$ cat src/rtl/mux4_rr_arbiter_pkg.sv
// Shared types and helpers for the four-way round-robin arbiter:
// FSM state encoding and the rotating first-set-bit search.
package mux4_rr_arbiter_pkg;

   typedef enum logic {
      ST_IDLE  = 1'b0,
      ST_GRANT = 1'b1
   } state_t;

   typedef struct packed {
      logic       found;
      logic [1:0] idx;
   } pick_t;

   // First set bit of req, scanning upward from start and wrapping 3 -> 0.
   function automatic pick_t rr_pick(input logic [3:0] req, input logic [1:0] start);
      pick_t      p;
      logic [1:0] k;
      p.found = 1'b0;
      p.idx   = '0;
      for (int unsigned i = 0; i < 4; i++) begin
         k = start + 2'(i);
         if (!p.found && req[k]) begin
            p.found = 1'b1;
            p.idx   = k;
         end
      end
      return p;
   endfunction

   function automatic logic [3:0] onehot4(input logic [1:0] idx);
      return 4'b0001 << idx;
   endfunction

endpackage

$ cat src/rtl/mux4_rr_arbiter_if.sv
// Requester/consumer bundle for the shared mux4 arbiter.
// master = requesters and consumer, slave = the arbiter.
interface mux4_rr_arbiter_if #(
   parameter int N = 8
);
   logic [3:0]   req;
   logic [N-1:0] in_a;
   logic [N-1:0] in_b;
   logic [N-1:0] in_c;
   logic [N-1:0] in_d;
   logic         out_ready;
   logic [N-1:0] out_data;
   logic         out_valid;
   logic [1:0]   sel;
   logic [3:0]   gnt;
   logic [3:0]   ack;

   modport master (
      output req, in_a, in_b, in_c, in_d, out_ready,
      input  out_data, out_valid, sel, gnt, ack
   );

   modport slave (
      input  req, in_a, in_b, in_c, in_d, out_ready,
      output out_data, out_valid, sel, gnt, ack
   );
endinterface

$ cat src/rtl/mux4_rr_arbiter_mux4.sv
// Plain N-bit 4:1 multiplexer shared by the arbiter's requesters.
module mux4 #(
   parameter int N = 8
) (
   input  logic [N-1:0] in_a,
   input  logic [N-1:0] in_b,
   input  logic [N-1:0] in_c,
   input  logic [N-1:0] in_d,
   input  logic [1:0]   sel,
   output logic [N-1:0] out
);

   always_comb begin
      out = in_a;
      case (sel)
         2'd0:    out = in_a;
         2'd1:    out = in_b;
         2'd2:    out = in_c;
         2'd3:    out = in_d;
         default: out = in_a;
      endcase
   end

endmodule

$ cat src/rtl/mux4_rr_arbiter.sv
// Round-robin arbiter sharing one mux4 between four requesters; streams the
// owner's words through a valid/ready handshake with an optional burst limit.
module mux4_rr_arbiter #(
   parameter int N         = 8,
   parameter int MAX_BURST = 4
) (
   input  logic              clk,
   input  logic              rst_n,
   mux4_rr_arbiter_if.slave  bus
);
   import mux4_rr_arbiter_pkg::*;

   localparam int            CW      = $clog2(MAX_BURST) + 1;
   localparam bit            LIMITED = (MAX_BURST != 0);
   localparam logic [CW-1:0] LAST    = CW'(MAX_BURST - 1);

   state_t        r_state, w_state_nxt;
   logic [1:0]    r_sel,   w_sel_nxt;
   logic [1:0]    r_ptr,   w_ptr_nxt;
   logic [3:0]    r_gnt,   w_gnt_nxt;
   logic [CW-1:0] r_burst, w_burst_nxt;

   logic          w_out_valid;
   logic          w_xfer;
   logic          w_release;
   logic [1:0]    w_start;
   pick_t         w_pick;

   always_ff @(posedge clk or negedge rst_n) begin
      if (!rst_n) begin
         r_state <= ST_IDLE;
         r_sel   <= '0;
         r_ptr   <= '0;
         r_gnt   <= '0;
         r_burst <= '0;
      end else begin
         r_state <= w_state_nxt;
         r_sel   <= w_sel_nxt;
         r_ptr   <= w_ptr_nxt;
         r_gnt   <= w_gnt_nxt;
         r_burst <= w_burst_nxt;
      end
   end

   // Searching from sel+1 while granted leaves the current owner last in line.
   always_comb begin
      w_out_valid = (r_state == ST_GRANT) && bus.req[r_sel];
      w_xfer      = w_out_valid && bus.out_ready;
      w_release   = (r_state == ST_GRANT) &&
                    (!bus.req[r_sel] || (w_xfer && LIMITED && (r_burst == LAST)));
      w_start     = (r_state == ST_GRANT) ? (r_sel + 2'd1) : r_ptr;
      w_pick      = rr_pick(bus.req, w_start);
   end

   always_comb begin
      w_state_nxt = r_state;
      w_sel_nxt   = r_sel;
      w_ptr_nxt   = r_ptr;
      w_gnt_nxt   = r_gnt;
      w_burst_nxt = r_burst;
      case (r_state)
         ST_IDLE: begin
            if (w_pick.found) begin
               w_state_nxt = ST_GRANT;
               w_sel_nxt   = w_pick.idx;
               w_gnt_nxt   = onehot4(w_pick.idx);
               w_burst_nxt = '0;
            end
         end
         ST_GRANT: begin
            if (w_release) begin
               w_ptr_nxt = r_sel + 2'd1;
               if (w_pick.found) begin
                  w_sel_nxt   = w_pick.idx;
                  w_gnt_nxt   = onehot4(w_pick.idx);
                  w_burst_nxt = '0;
               end else begin
                  w_gnt_nxt   = '0;
                  w_state_nxt = ST_IDLE;
               end
            end else if (w_xfer) begin
               w_burst_nxt = r_burst + 1'b1;
            end
         end
         default: begin
            w_state_nxt = ST_IDLE;
            w_gnt_nxt   = '0;
         end
      endcase
   end

   always_comb begin
      bus.out_valid = w_out_valid;
      bus.ack       = w_xfer ? onehot4(r_sel) : '0;
      bus.sel       = r_sel;
      bus.gnt       = r_gnt;
   end

   mux4 #(.N(N)) u_mux4 (
      .in_a (bus.in_a),
      .in_b (bus.in_b),
      .in_c (bus.in_c),
      .in_d (bus.in_d),
      .sel  (r_sel),
      .out  (bus.out_data)
   );

   a_gnt_onehot0 : assert property (@(posedge clk) disable iff (!rst_n)
      $onehot0(r_gnt));
   a_gnt_matches_sel : assert property (@(posedge clk) disable iff (!rst_n)
      (r_gnt != '0) |-> (r_gnt == onehot4(r_sel)));
   a_ack_within_gnt : assert property (@(posedge clk) disable iff (!rst_n)
      (bus.ack & ~r_gnt) == '0);

endmodule

$ cat src/flat_wrapper.sv
// flat-port wrapper written by rule: the top's interface ports become plain ports
module mux4_rr_arbiter_flat import mux4_rr_arbiter_pkg::*;
#(
   parameter int N         = 8,
   parameter int MAX_BURST = 4
)
  (clk, rst_n, bus_req, bus_in_a, bus_in_b, bus_in_c, bus_in_d, bus_out_ready, bus_out_data, bus_out_valid, bus_sel, bus_gnt, bus_ack);
  mux4_rr_arbiter_if #(.N(N)) bus_i ();
  input  logic clk;
  input  logic rst_n;
  input wire logic [$bits(bus_i.req)-1:0] bus_req;
  input wire logic [$bits(bus_i.in_a)-1:0] bus_in_a;
  input wire logic [$bits(bus_i.in_b)-1:0] bus_in_b;
  input wire logic [$bits(bus_i.in_c)-1:0] bus_in_c;
  input wire logic [$bits(bus_i.in_d)-1:0] bus_in_d;
  input wire logic [$bits(bus_i.out_ready)-1:0] bus_out_ready;
  output wire logic [$bits(bus_i.out_data)-1:0] bus_out_data;
  output wire logic [$bits(bus_i.out_valid)-1:0] bus_out_valid;
  output wire logic [$bits(bus_i.sel)-1:0] bus_sel;
  output wire logic [$bits(bus_i.gnt)-1:0] bus_gnt;
  output wire logic [$bits(bus_i.ack)-1:0] bus_ack;
  assign bus_i.req = bus_req;
  assign bus_i.in_a = bus_in_a;
  assign bus_i.in_b = bus_in_b;
  assign bus_i.in_c = bus_in_c;
  assign bus_i.in_d = bus_in_d;
  assign bus_i.out_ready = bus_out_ready;
  assign bus_out_data = bus_i.out_data;
  assign bus_out_valid = bus_i.out_valid;
  assign bus_sel = bus_i.sel;
  assign bus_gnt = bus_i.gnt;
  assign bus_ack = bus_i.ack;
  mux4_rr_arbiter #(.N(N), .MAX_BURST(MAX_BURST)) u_core (.clk(clk), .rst_n(rst_n), .bus(bus_i));
endmodule
$ cat config.mk
export PLATFORM = asap7
export DESIGN_NAME = mux4_rr_arbiter_flat
export DESIGN_NICKNAME = d
export VERILOG_FILES = /design/src/rtl/mux4_rr_arbiter_pkg.sv /design/src/rtl/mux4_rr_arbiter_if.sv /design/src/rtl/mux4_rr_arbiter_mux4.sv /design/src/rtl/mux4_rr_arbiter.sv /design/src/flat_wrapper.sv
export SDC_FILE = /design/constraint.sdc
export NUM_CORES = 1
export LEC_CHECK = 0
export BUFFER_PORTS_ARGS = -buffer_cell BUFx2_ASAP7_75t_R
export CAP_MARGIN = 5
export CORE_ASPECT_RATIO = 1.1
export CORE_MARGIN = 3
export CORE_UTILIZATION = 49
export CORNER = TC
export CTS_BUF_LIST = BUFx8_ASAP7_75t_R BUFx16f_ASAP7_75t_R
export CTS_CLUSTER_DIAMETER = 10
export DETAILED_ROUTE_END_ITERATION = 7
export PLACE_DENSITY = 0.87
export SYNTH_ARGS = -nofsm -noshare
export SYNTH_HDL_FRONTEND = slang
export SYNTH_SLANG_ARGS = --single-unit
$ cat constraint.sdc
# times in ps, capacitances in fF
create_clock -name clk -period 335 [get_ports clk]
set_clock_uncertainty 10 [all_clocks]
set_input_delay 16.75 -clock clk [delete_from_list [all_inputs] [get_ports clk]]
set_output_delay 16.75 -clock clk [all_outputs]
set_load 2 [all_outputs]
==> flow_summary.json, run 1 <==
{
  "critical_path.max_fanout": 9,
  "fin_cells": 273,
  "seq_power_share": 0.164,
  "synth_cells": 152,
  "viasPerCell": 6.198,
  "slowest_delay_ps": 75,
  "firstDrtPassIters": 2,
  "power_frac_comb": 0.721,
  "yosys_register_bits": 12,
  "grt_max_degree": 20,
  "p_clk_frac": 0.116,
  "finalHoldViolCount": 0,
  "insertedDiodeCount": 0,
  "grt_pass1_wl_um": 816,
  "ff2ff_path_depth": 8,
  "clockBufferDepth": 2,
  "crit_top_cell": "AND2x2",
  "dieArea_sq_um": 141.5,
  "ys_types": 27,
  "cp-start-kind": "register",
  "synth_area_leader_cell": "DFFASRHQNx1",
  "track_usage": 0.04509,
  "swShare": 0.4030,
  "grt_pass1_vias": 1490,
  "tritoncts": "built",
  "hold_path_startpoint": "bus_out_ready",
  "yosysSeqAreaShare": 0.2674,
  "max_slew_margin": 0.7973,
  "fin_tns_setup_ps": 0,
  "cts-root-buf": "BUFx8",
  "syn_to_final_growth_pct": 41.47,
  "reg2reg_from": "u_core.bus.sel[1]",
  "p_int_mw": 0.2871,
  "hpwlAfterDp_um": 456,
  "crit_slowest_cell": "DFFASRHQNx1",
  "worst-setup-path-type": "reg -> out",
  "p_leak_nw": 19.00,
  "max_freq_mhz": 3059,
  "ys_warn_count": 1,
  "clk_pin_slew_ps": 12,
  "synth_top_cells_by_count": "25 x AO21x1, 24 x AND2x2, 19 x INVx1",
  "dp_cells": 262,
  "finalMaxSlewViolations": 0,
  "worst-endpoint-required_ps": 308,
  "maxCapViolations": 0,
  "end_kind": "primary output",
  "io_pins": 58,
  "ant_nets": 0,
  "reg2reg_slack_ps": 10,
  "clkLatencyLatePin_ps": 43,
  "tightest_slew_ps": 64.86,
  "synth.most_common_cell": "AO21x1",
  "cts_num_sinks": 12,
  "worstHoldPathType": "in -> reg",
  "drt-initial-drc-count": 31,
  "synth_top_area_frac": 0.2674,
  "syn_area_per_cell_sq_um": 0.1119,
  "cts_max_level": 1,
  "status": "finished, final reports clean",
  "gr-total-overflow": 0,
  "num_vias": 1692,
  "finalCriticalPeriod_ps": 326.9,
  "fp.coreArea_sq_um": 33.04,
  "fin_util": 0.7286,
  "holdWs_ps": 4.850,
  "syn-cell-area_sq_um": 17.02,
  "rows": 22,
  "wirelength_um": 552,
  "vdd_ir_drop_max_mv": 12.14,
  "setup-violations-final": 0,
  "die_y_um": 12.18,
  "synth_area_leaders": "DFFASRHQNx1 27%, AO21x1 13%, AND2x2 12%, OA21x2 9.6%, INVx1 4.9%",
  "synth_flop_cell": "DFFASRHQNx1",
  "drive_gt1_frac": 0.5721,
  "r2r-end": "u_core.bus.sel[0]",
  "portBuffers": 57,
  "hold_depth": 3,
  "crit_chain": "AND2x2 > AO21x1 > AO22x1 > AND2x2 > AND3x1 > BUFx2",
  "async_flop_share": 1.000,
  "gp_congestion": 0.4953,
  "die_width_um": 11.62,
  "layout_worst_path_cycle_share": 0.9757,
  "numCtsBuffers": 3,
  "final_nets": 269,
  "post_dp_cell_area_sq_um": 22.79,
  "holdPathEnd": "u_core.r_burst[0]",
  "crit_arrival_ps": 300,
  "wl_per_cell_um": 2.022,
  "drc": 0,
  "switchingPower_mw": 0.1938,
  "start_util": 0.5150,
  "fin_area_sq_um": 24.07,
  "powerDensity_nw_per_um2": 19980
}
## layer usage
| metal | wire, um | global-route usage |
|---|---|---|
| M7 | 0 | 0 |
| M6 | 0 | 0 |
| M5 | 33 | 0.02019 |
| M4 | 88 | 0.02871 |
| M3 | 208 | 0.07089 |
| M2 | 222 | 0.1033 |
## worst max-delay path by stage
| stage | startpoint | to | slack (ps) | cells past startpoint |
|---|---|---|---|---|
| floorplan | u_core.r_state | u_core.bus.gnt[1] | 44 | 7 |
| global placement | u_core.bus.sel[1] | u_core.bus.gnt[1] | 34 | 6 |
| detailed placement | u_core.bus.sel[1] | u_core.bus.gnt[1] | 29 | 6 |
| CTS | u_core.bus.sel[1] | bus_ack[3] | 3 | 6 |
| global route | u_core.bus.sel[1] | bus_ack[2] | -0.4 | 6 |
| finish | u_core.bus.sel[1] | bus_ack[3] | 8 | 6 |
## cell type report
class | instances | area [sq um]
fillers | 182 | 8.967
inverters | 19 | 0.8456
well taps | 44 | 1.283
multi-input cells | 112 | 10.92
flip-flops and latches | 12 | 4.549
repair buffers | 70 | 5.249
clock buffers | 4 | 0.6998
tie cells | 12 | 0.5249
## cells by family (layout without fill, tap and decap cells)
family / Yosys count / after routing / synth area share
AO/OA/AOI/OAI: 53 / 53 / 0.3205
XOR/XNOR: 1 / 1 / 0.009426
buffers and inverters: 27 / 93 / 0.08826
AND/OR/NAND/NOR: 58 / 58 / 0.3119
other: 1 / 12 / 0.002571
flip-flops: 12 / 12 / 0.2674
## through the flow
step	power, mW	setup slack (ps)
after global placement	0.4166	34.06
after global routing	0.5021	-0.4424
after detailed placement	0.4186	29.11
final	0.4809	8.125
after floorplan	0.3451	43.63
after CTS	0.4794	2.750
## placed cells by master (no fill, tap or decap), types with 2 or more instances in the layout
cell and count:
DFFASRHQNx1 12, BUFx2 60, OR2x2 8, OR4x1 3, AOI21x1 2, OA21x2 16, AO22x1 2, BUFx3 10
AO22x2 3, INVx1 18, OAI21x1 2, AND2x2 24, TIEHIx1 12, OR3x1 4, NOR2x1 5, BUFx8 4
AND4x1 2, AO21x1 25, AND3x1 8
## state kept, by name, indices dropped and copies added (netlist names)
signal,cells
u_core.bus.gnt,4
u_core.r_burst,3
u_core.bus.sel,2
u_core.r_ptr,2
u_core.r_state,1
## critical path: cells and delay by family (launching register included)
kind            cells  cell delay, ps
compound gates      2              71
buf+inv             1              22
flops               1              75
simple gates        3              87
## timing repair
item | in CTS | in global routing
resized for setup | 1 | 0
hold endpoints to repair | 12 | 0
hold buffers | 3 | 0
setup buffers | 3 | 1
endpoints found under the setup margin | 4 | 4
pin swaps | 0 | 0
## power by group through the flow
stage	Sequential, mW	Clock [mW]	Combinational (mW)
4_1_cts	0.0795	0.0561	0.344
5_1_grt	0.0799	0.0573	0.365
3_5_place_dp	0.0806	0	0.338
3_3_place_gp	0.0802	0	0.336
6_report	0.0787	0.0556	0.347
2_1_floorplan	0.0770	0	0.268
Power figures use the tool's default switching activity.
==> run 2, diff against run 1 <==
--- a/config.mk
+++ b/config.mk
@@ -9,7 +9,7 @@
 export CAP_MARGIN = 5
 export CORE_ASPECT_RATIO = 1.1
 export CORE_MARGIN = 3
-export CORE_UTILIZATION = 49
+export CORE_UTILIZATION = 51
 export CORNER = TC
 export CTS_BUF_LIST = BUFx8_ASAP7_75t_R BUFx16f_ASAP7_75t_R
 export CTS_CLUSTER_DIAMETER = 10
@@ -17,4 +17,6 @@
 export PLACE_DENSITY = 0.87
 export SYNTH_ARGS = -nofsm -noshare
 export SYNTH_HDL_FRONTEND = slang
+export SYNTH_HIERARCHICAL = 1
+export SYNTH_MINIMUM_KEEP_SIZE = 0
 export SYNTH_SLANG_ARGS = --single-unit
==> run 2 against run 1 <==
- synthesized cell count is 13% higher
- cell count increased by 7.0%
- area after synthesis increased by 18%
- routed wire length grew 7.2%
- clock-buffer cell count is the same
- clock power rose by 2%
- maximum frequency is 2.4% higher
==> flow_summary.json, run 2 <==
{
  "drt-initial-drc-count": 37,
  "track_usage": 0.04521,
  "die_y_um": 12.59,
  "insertedDiodeCount": 0,
  "max_slew_margin": 0.7332,
  "num_vias": 1818,
  "synth_area_leader_cell": "DFFASRHQNx1",
  "wirelength_um": 592,
  "worst-setup-path-type": "reg -> out",
  "worstHoldPathType": "in -> reg",
  "gr-total-overflow": 0,
  "synth_top_cells_by_count": "32 x INVx1, 20 x NAND2x1, 16 x OA211x2",
  "finalCriticalPeriod_ps": 319.2,
  "grt_pass1_vias": 1705,
  "drc": 0,
  "setup-violations-final": 0,
  "finalHoldViolCount": 0,
  "most-common-layout-cells": "60 x BUFx2, 32 x INVx1, 20 x NAND2x1",
  "finalMaxSlewViolations": 0,
  "fin_area_sq_um": 26.83,
  "cts_max_level": 1,
  "grt_setup_unrepaired": "false",
  "worst-endpoint-required_ps": 308,
  "crit_arrival_ps": 292,
  "start_util": 0.5451,
  "dieArea_sq_um": 150.8,
  "tritoncts": "built",
  "gp_congestion": 0.5094,
  "clk_pin_slew_ps": 12,
  "yosys_register_bits": 12,
  "final_nets": 286,
  "syn_area_per_cell_sq_um": 0.1176,
  "clockBufferDepth": 2,
  "post_dp_cell_area_sq_um": 25.46,
  "hold_path_startpoint": "bus_out_ready",
  "cp-startpoint": "u_core/bus.sel[0]",
  "critical_path.max_fanout": 6,
  "async_flop_share": 1.000,
  "clkLatencyLatePin_ps": 43,
  "end_kind": "primary output",
  "syn_to_final_growth_pct": 33.43,
  "hpwlAfterDp_um": 473.8,
  "powerDensity_nw_per_um2": 19740,
  "die_width_um": 11.99,
  "tightest_slew_ps": 85.39,
  "synth_cells": 171,
  "rows": 23,
  "mostFrequentLayoutCell": "BUFx2",
  "ys_warn_count": 34,
  "io_pins": 58,
  "vdd_ir_drop_max_mv": 6.610,
  "yosysSeqAreaShare": 0.2263,
  "reg2reg_from": "u_core/bus.sel[1]",
  "cts-root-buf": "BUFx8",
  "status": "finished, final reports clean",
  "syn-cell-area_sq_um": 20.11,
  "grt_max_degree": 37,
  "fillCellCount": 200,
  "layout_worst_path_cycle_share": 0.9529,
  "maxCapViolations": 0,
  "synth.most_common_cell": "INVx1",
  "fin_tns_setup_ps": 0,
  "ys_types": 33,
  "portBuffers": 57,
  "synth_flop_cell": "DFFASRHQNx1",
  "p_leak_nw": 19.25,
  "grt_pass1_wl_um": 872,
  "firstDrtPassIters": 3,
  "ant_nets": 0,
  "drive_gt1_frac": 0.5366,
  "multi_input_area_sq_um": 13.01,
  "cp-start-kind": "register",
  "fp.coreArea_sq_um": 36.89,
  "numCtsBuffers": 3,
  "ff_latch_area_sq_um": 4.549,
  "wl_per_cell_um": 2.027,
  "synth_top_area_frac": 0.2263,
  "max_freq_mhz": 3133,
  "synth_area_leaders": "DFFASRHQNx1 23%, OA211x2 9.3%, NAND2x1 8.7%, INVx1 7.0%, NOR2x2 5.8%",
  "viasPerCell": 6.226,
  "cts_num_sinks": 12,
  "largest_reg_flops": 4
}
[run 2: cell count changes after synthesis, moves of 3 or more]
| cell | change |
|---|---|
| AND3x1 | -5 |
| NOR2x2 | +8 |
| AND2x2 | -17 |
| AND4x2 | +5 |
| OA21x2 | -5 |
| INVx1 | +13 |
| OA211x2 | +15 |
| BUFx6f | +3 |
| NAND2x1 | +19 |
| AO21x1 | -21 |
| OR2x2 | -6 |
| BUFx2 | -3 |
| AO22x2 | -3 |
[run 2: cell type report]
class / count / share of cell area
inverter: 35 / 0.06033
multi-input combinational: 115 / 0.4848
timing repair buffer: 68 / 0.1897
clock buffer: 4 / 0.02609
tie: 12 / 0.01957
sequential: 12 / 0.1696
tap: 46 / 0.05000
[run 2: final timing paths]
kind | to | slack, ps | cells past startpoint
setup reg to reg | u_core/bus.sel[0] | 45 | 6
min in group asynchronous | u_core/bus.gnt[3] | 13 | 4
hold reg to reg | u_core/r_burst[2] | 51 | 1
max in group asynchronous | u_core/r_burst[0] | 287 | 4
hold / removal | u_core/r_burst[0] | 9 | 3
setup / recovery | bus_ack[2] | 16 | 7
[run 2: cells by family after synthesis]
family,after synthesis,synth area share
other,1,0.002175
flip-flops,12,0.2263
AND/OR/NAND/NOR,67,0.3379
AO/OA/AOI/OAI,47,0.3002
buffers and inverters,43,0.1247
XOR/XNOR,1,0.008702
[run 2: worst max-delay path: stages, from the launching register on]
cell and delay (ps):
DFFASRHQNx1 54, BUFx3 27, AND2x2 25, AOI211x1 14, OR3x2 49, INVx2 19
AND4x2 36, BUFx2 22
[run 2: per-stage QoR]
step	cells	setup WS, ps	util	power, mW	hold slack, ps
final	292	15.79	0.7273	0.5297	9.001
after global routing	292	9.543	0.7273	0.5501	8.700
after CTS	290	1.739	0.7225	0.5244	7.148
after detailed placement	280	38.61	0.6901	0.4579	13.25
after global placement	280	43.67	0.6901	0.4547	12.77
after floorplan	182	80.23	-	0.3959	-14.41
[run 2: repair_timing]
item | in CTS | in global routing
resized for setup | 1 | 0
hold buffers | 3 | 0
setup buffers | 3 | 2
setup endpoints to repair | 6 | 12
hold endpoints to repair | 12 | 0
[run 2: routing by layer]
layer,vias up,wire length [um],GRT usage
M7,-,0,0
M1,724,-,-
M2,930,185,0.08065
M5,0,81,0.03976
M3,126,258,0.07980
M6,0,0,0
M4,38,67,0.02447
[run 2: power breakdown]
part / total, mW / internal (mW) / leakage, nW / switching [mW]
clock: 0.0568 / 0.0403 / 0.955 / 0.0165
sequential: 0.0739 / 0.0625 / 2.03 / 0.0115
combinational: 0.399 / 0.191 / 16.3 / 0.208
total: 0.530 / 0.294 / 19.2 / 0.236
==> run 3, diff against run 2 <==
--- a/config.mk
+++ b/config.mk
@@ -15,6 +15,8 @@
 export CTS_CLUSTER_DIAMETER = 10
 export DETAILED_ROUTE_END_ITERATION = 7
 export PLACE_DENSITY = 0.87
+export REMOVE_ABC_BUFFERS = 1
+export SLEW_MARGIN = 20
 export SYNTH_ARGS = -nofsm -noshare
 export SYNTH_HDL_FRONTEND = slang
 export SYNTH_HIERARCHICAL = 1
==> run 3 against run 2 <==
- combinational power fell by 3%
- clock power about the same
- sequential share of layout area is 0.055 points higher
- flip-flop and latch count unchanged
- core utilization shrank 0.24 points
- critical path type unchanged
- cell count shrank 0.34%
- maximum frequency shrank 0.97%
- routed wire length fell by 7.1%
- first-iteration DRC count fell by 24%
==> flow_summary.json, run 3 (synthesis results as in run 2) <==
{
  "status": "finished, final reports clean",
  "slowest_delay_ps": 78,
  "insertedDiodeCount": 0,
  "setup-violations-final": 0,
  "crit_arrival_ps": 296,
  "fin_cells": 291,
  "layout_setup_ws_ps": 12.67,
  "worstHoldPathType": "in -> reg",
  "gp_congestion": 0.4830,
  "grt_max_degree": 36,
  "gr-total-overflow": 0,
  "grt_setup_unrepaired": "false",
  "max_slew_margin": 0.7489,
  "wl_per_cell_um": 1.890,
  "clk_pin_slew_ps": 12,
  "p_leak_nw": 19.15,
  "die_y_um": 12.59,
  "fin_area_sq_um": 26.74,
  "finalMaxSlewViolations": 0,
  "cts-root-buf": "BUFx8",
  "worst-setup-path-type": "reg -> out",
  "ff2ff_path_depth": 6,
  "portBuffers": 57,
  "grt_pass1_vias": 1789,
  "crit_slowest_cell": "DFFASRHQNx1",
  "hpwlAfterDp_um": 475,
  "maxCapViolations": 0,
  "grt_pass1_wl_um": 853,
  "busiest_layer": "M3",
  "end_kind": "primary output",
  "fp.coreArea_sq_um": 36.89,
  "final_nets": 285,
  "dieArea_sq_um": 150.8,
  "finalCriticalPeriod_ps": 322.3,
  "cts_max_level": 1,
  "hold_depth": 3,
  "drt-initial-drc-count": 28,
  "rows": 23,
  "worst-endpoint-required_ps": 308,
  "io_pins": 58,
  "mostFrequentLayoutCell": "BUFx2",
  "finalPower_mw": 0.5237,
  "numCtsBuffers": 3,
  "vdd_ir_drop_max_mv": 5.091,
  "start_util": 0.5451,
  "crit_buf_inv": 3,
  "clkLatencyLatePin_ps": 43,
  "clockBufferDepth": 2,
  "tightest_slew_ps": 80.36,
  "m4_usage": 0.04249,
  "syn_to_final_growth_pct": 32.99,
  "drc": 0,
  "firstDrtPassIters": 4,
  "die_width_um": 11.99,
  "grt_util_m3": 0.08156,
  "use_m2": 0.05911,
  "post_dp_cell_area_sq_um": 25.46,
  "cts_num_sinks": 12,
  "finalHoldViolCount": 0,
  "most-common-layout-cells": "60 x BUFx2, 32 x INVx1, 20 x NAND2x1",
  "dp_cells": 280,
  "fillCellCount": 198,
  "fin_tns_setup_ps": 0,
  "wirelength_um": 550,
  "viasPerCell": 6.275,
  "path_depth": 6,
  "track_usage": 0.04393,
  "layout_worst_path_cycle_share": 0.9622,
  "reg2reg_slack_ps": 41,
  "largest_reg_flops": 4,
  "num_vias": 1826,
  "max_freq_mhz": 3102,
  "critical_path.max_fanout": 35,
  "dp_slack_ps": 41.00,
  "drive_gt1_frac": 0.5347,
  "powerDensity_nw_per_um2": 19590,
  "tritoncts": "built",
  "ant_nets": 0,
  "crit_family": "buffers and inverters",
  "cp-start-kind": "register",
  "crit_chain": "INVx3 > BUFx4 > NAND2x1 > OA211x2 > NOR2x2 > BUFx2"
}
==> run 3: cell count changes in the layout (fill, tap and decap cells not counted), sizes merged <==
cell  change
BUF       -1
==> run 3: metal layers <==
layer	routed length, um	share of wire	vias up
M7	0	0	-
M6	0	0	0
M5	70	0.13	0
M4	98	0.18	43
M3	244	0.44	125
M2	137	0.25	937
M1	-	-	721
==> run 3: timing repair <==
action                                  CTS  global route
hold buffers                              3             0
endpoints found under the setup margin    7            12
setup buffers                             1             3
resized for setup                         1             0
endpoints found under the hold margin    12             0
==> run 3: final cells by class <==
cell class                 instances  area, sq um  share of cell area
tap                               46        1.341             0.05016
sequential                        12        4.549              0.1701
timing repair buffer              67        5.001              0.1870
clock buffer                       4       0.6998             0.02617
inverter                          35        1.618             0.06052
multi-input combinational        115        13.01              0.4864
tie                               12       0.5249             0.01963
==> run 3: worst paths after layout <==
kind | start | end
min in group asynchronous | rst_n | u_core/r_ptr[0]
max reg2reg | u_core/bus.sel[0] | u_core/bus.sel[0]
min reg2reg | u_core/r_burst[2] | u_core/r_burst[2]
max in group asynchronous | rst_n | u_core/r_ptr[1]
min | bus_out_ready | u_core/r_burst[0]
max | u_core/bus.sel[1] | bus_out_data[1]
==> run 3: per-stage QoR <==
step,hold slack (ps),utilization
2_1_floorplan,-14.41,-
3_3_place_gp,12.04,0.6901
3_5_place_dp,12.32,0.6901
4_1_cts,8.253,0.7178
5_1_grt,9.076,0.7249
6_report,8.770,0.7249
==> run 3: worst register-to-register path, stage by stage (launching register included) <==
cell and delay, ps:
DFFASRHQNx1 77, BUFx3 36, XOR2x1 31, NOR2x1 28
OR4x1 25, AND4x1 42, OA21x2 29
==> run 3: power breakdown <==
part | total (mW) | internal [mW] | switching, mW | leakage, nW
combinational | 0.389 | 0.189 | 0.200 | 16.2
sequential | 0.0781 | 0.0625 | 0.0156 | 2.03
clock | 0.0566 | 0.0403 | 0.0163 | 0.955
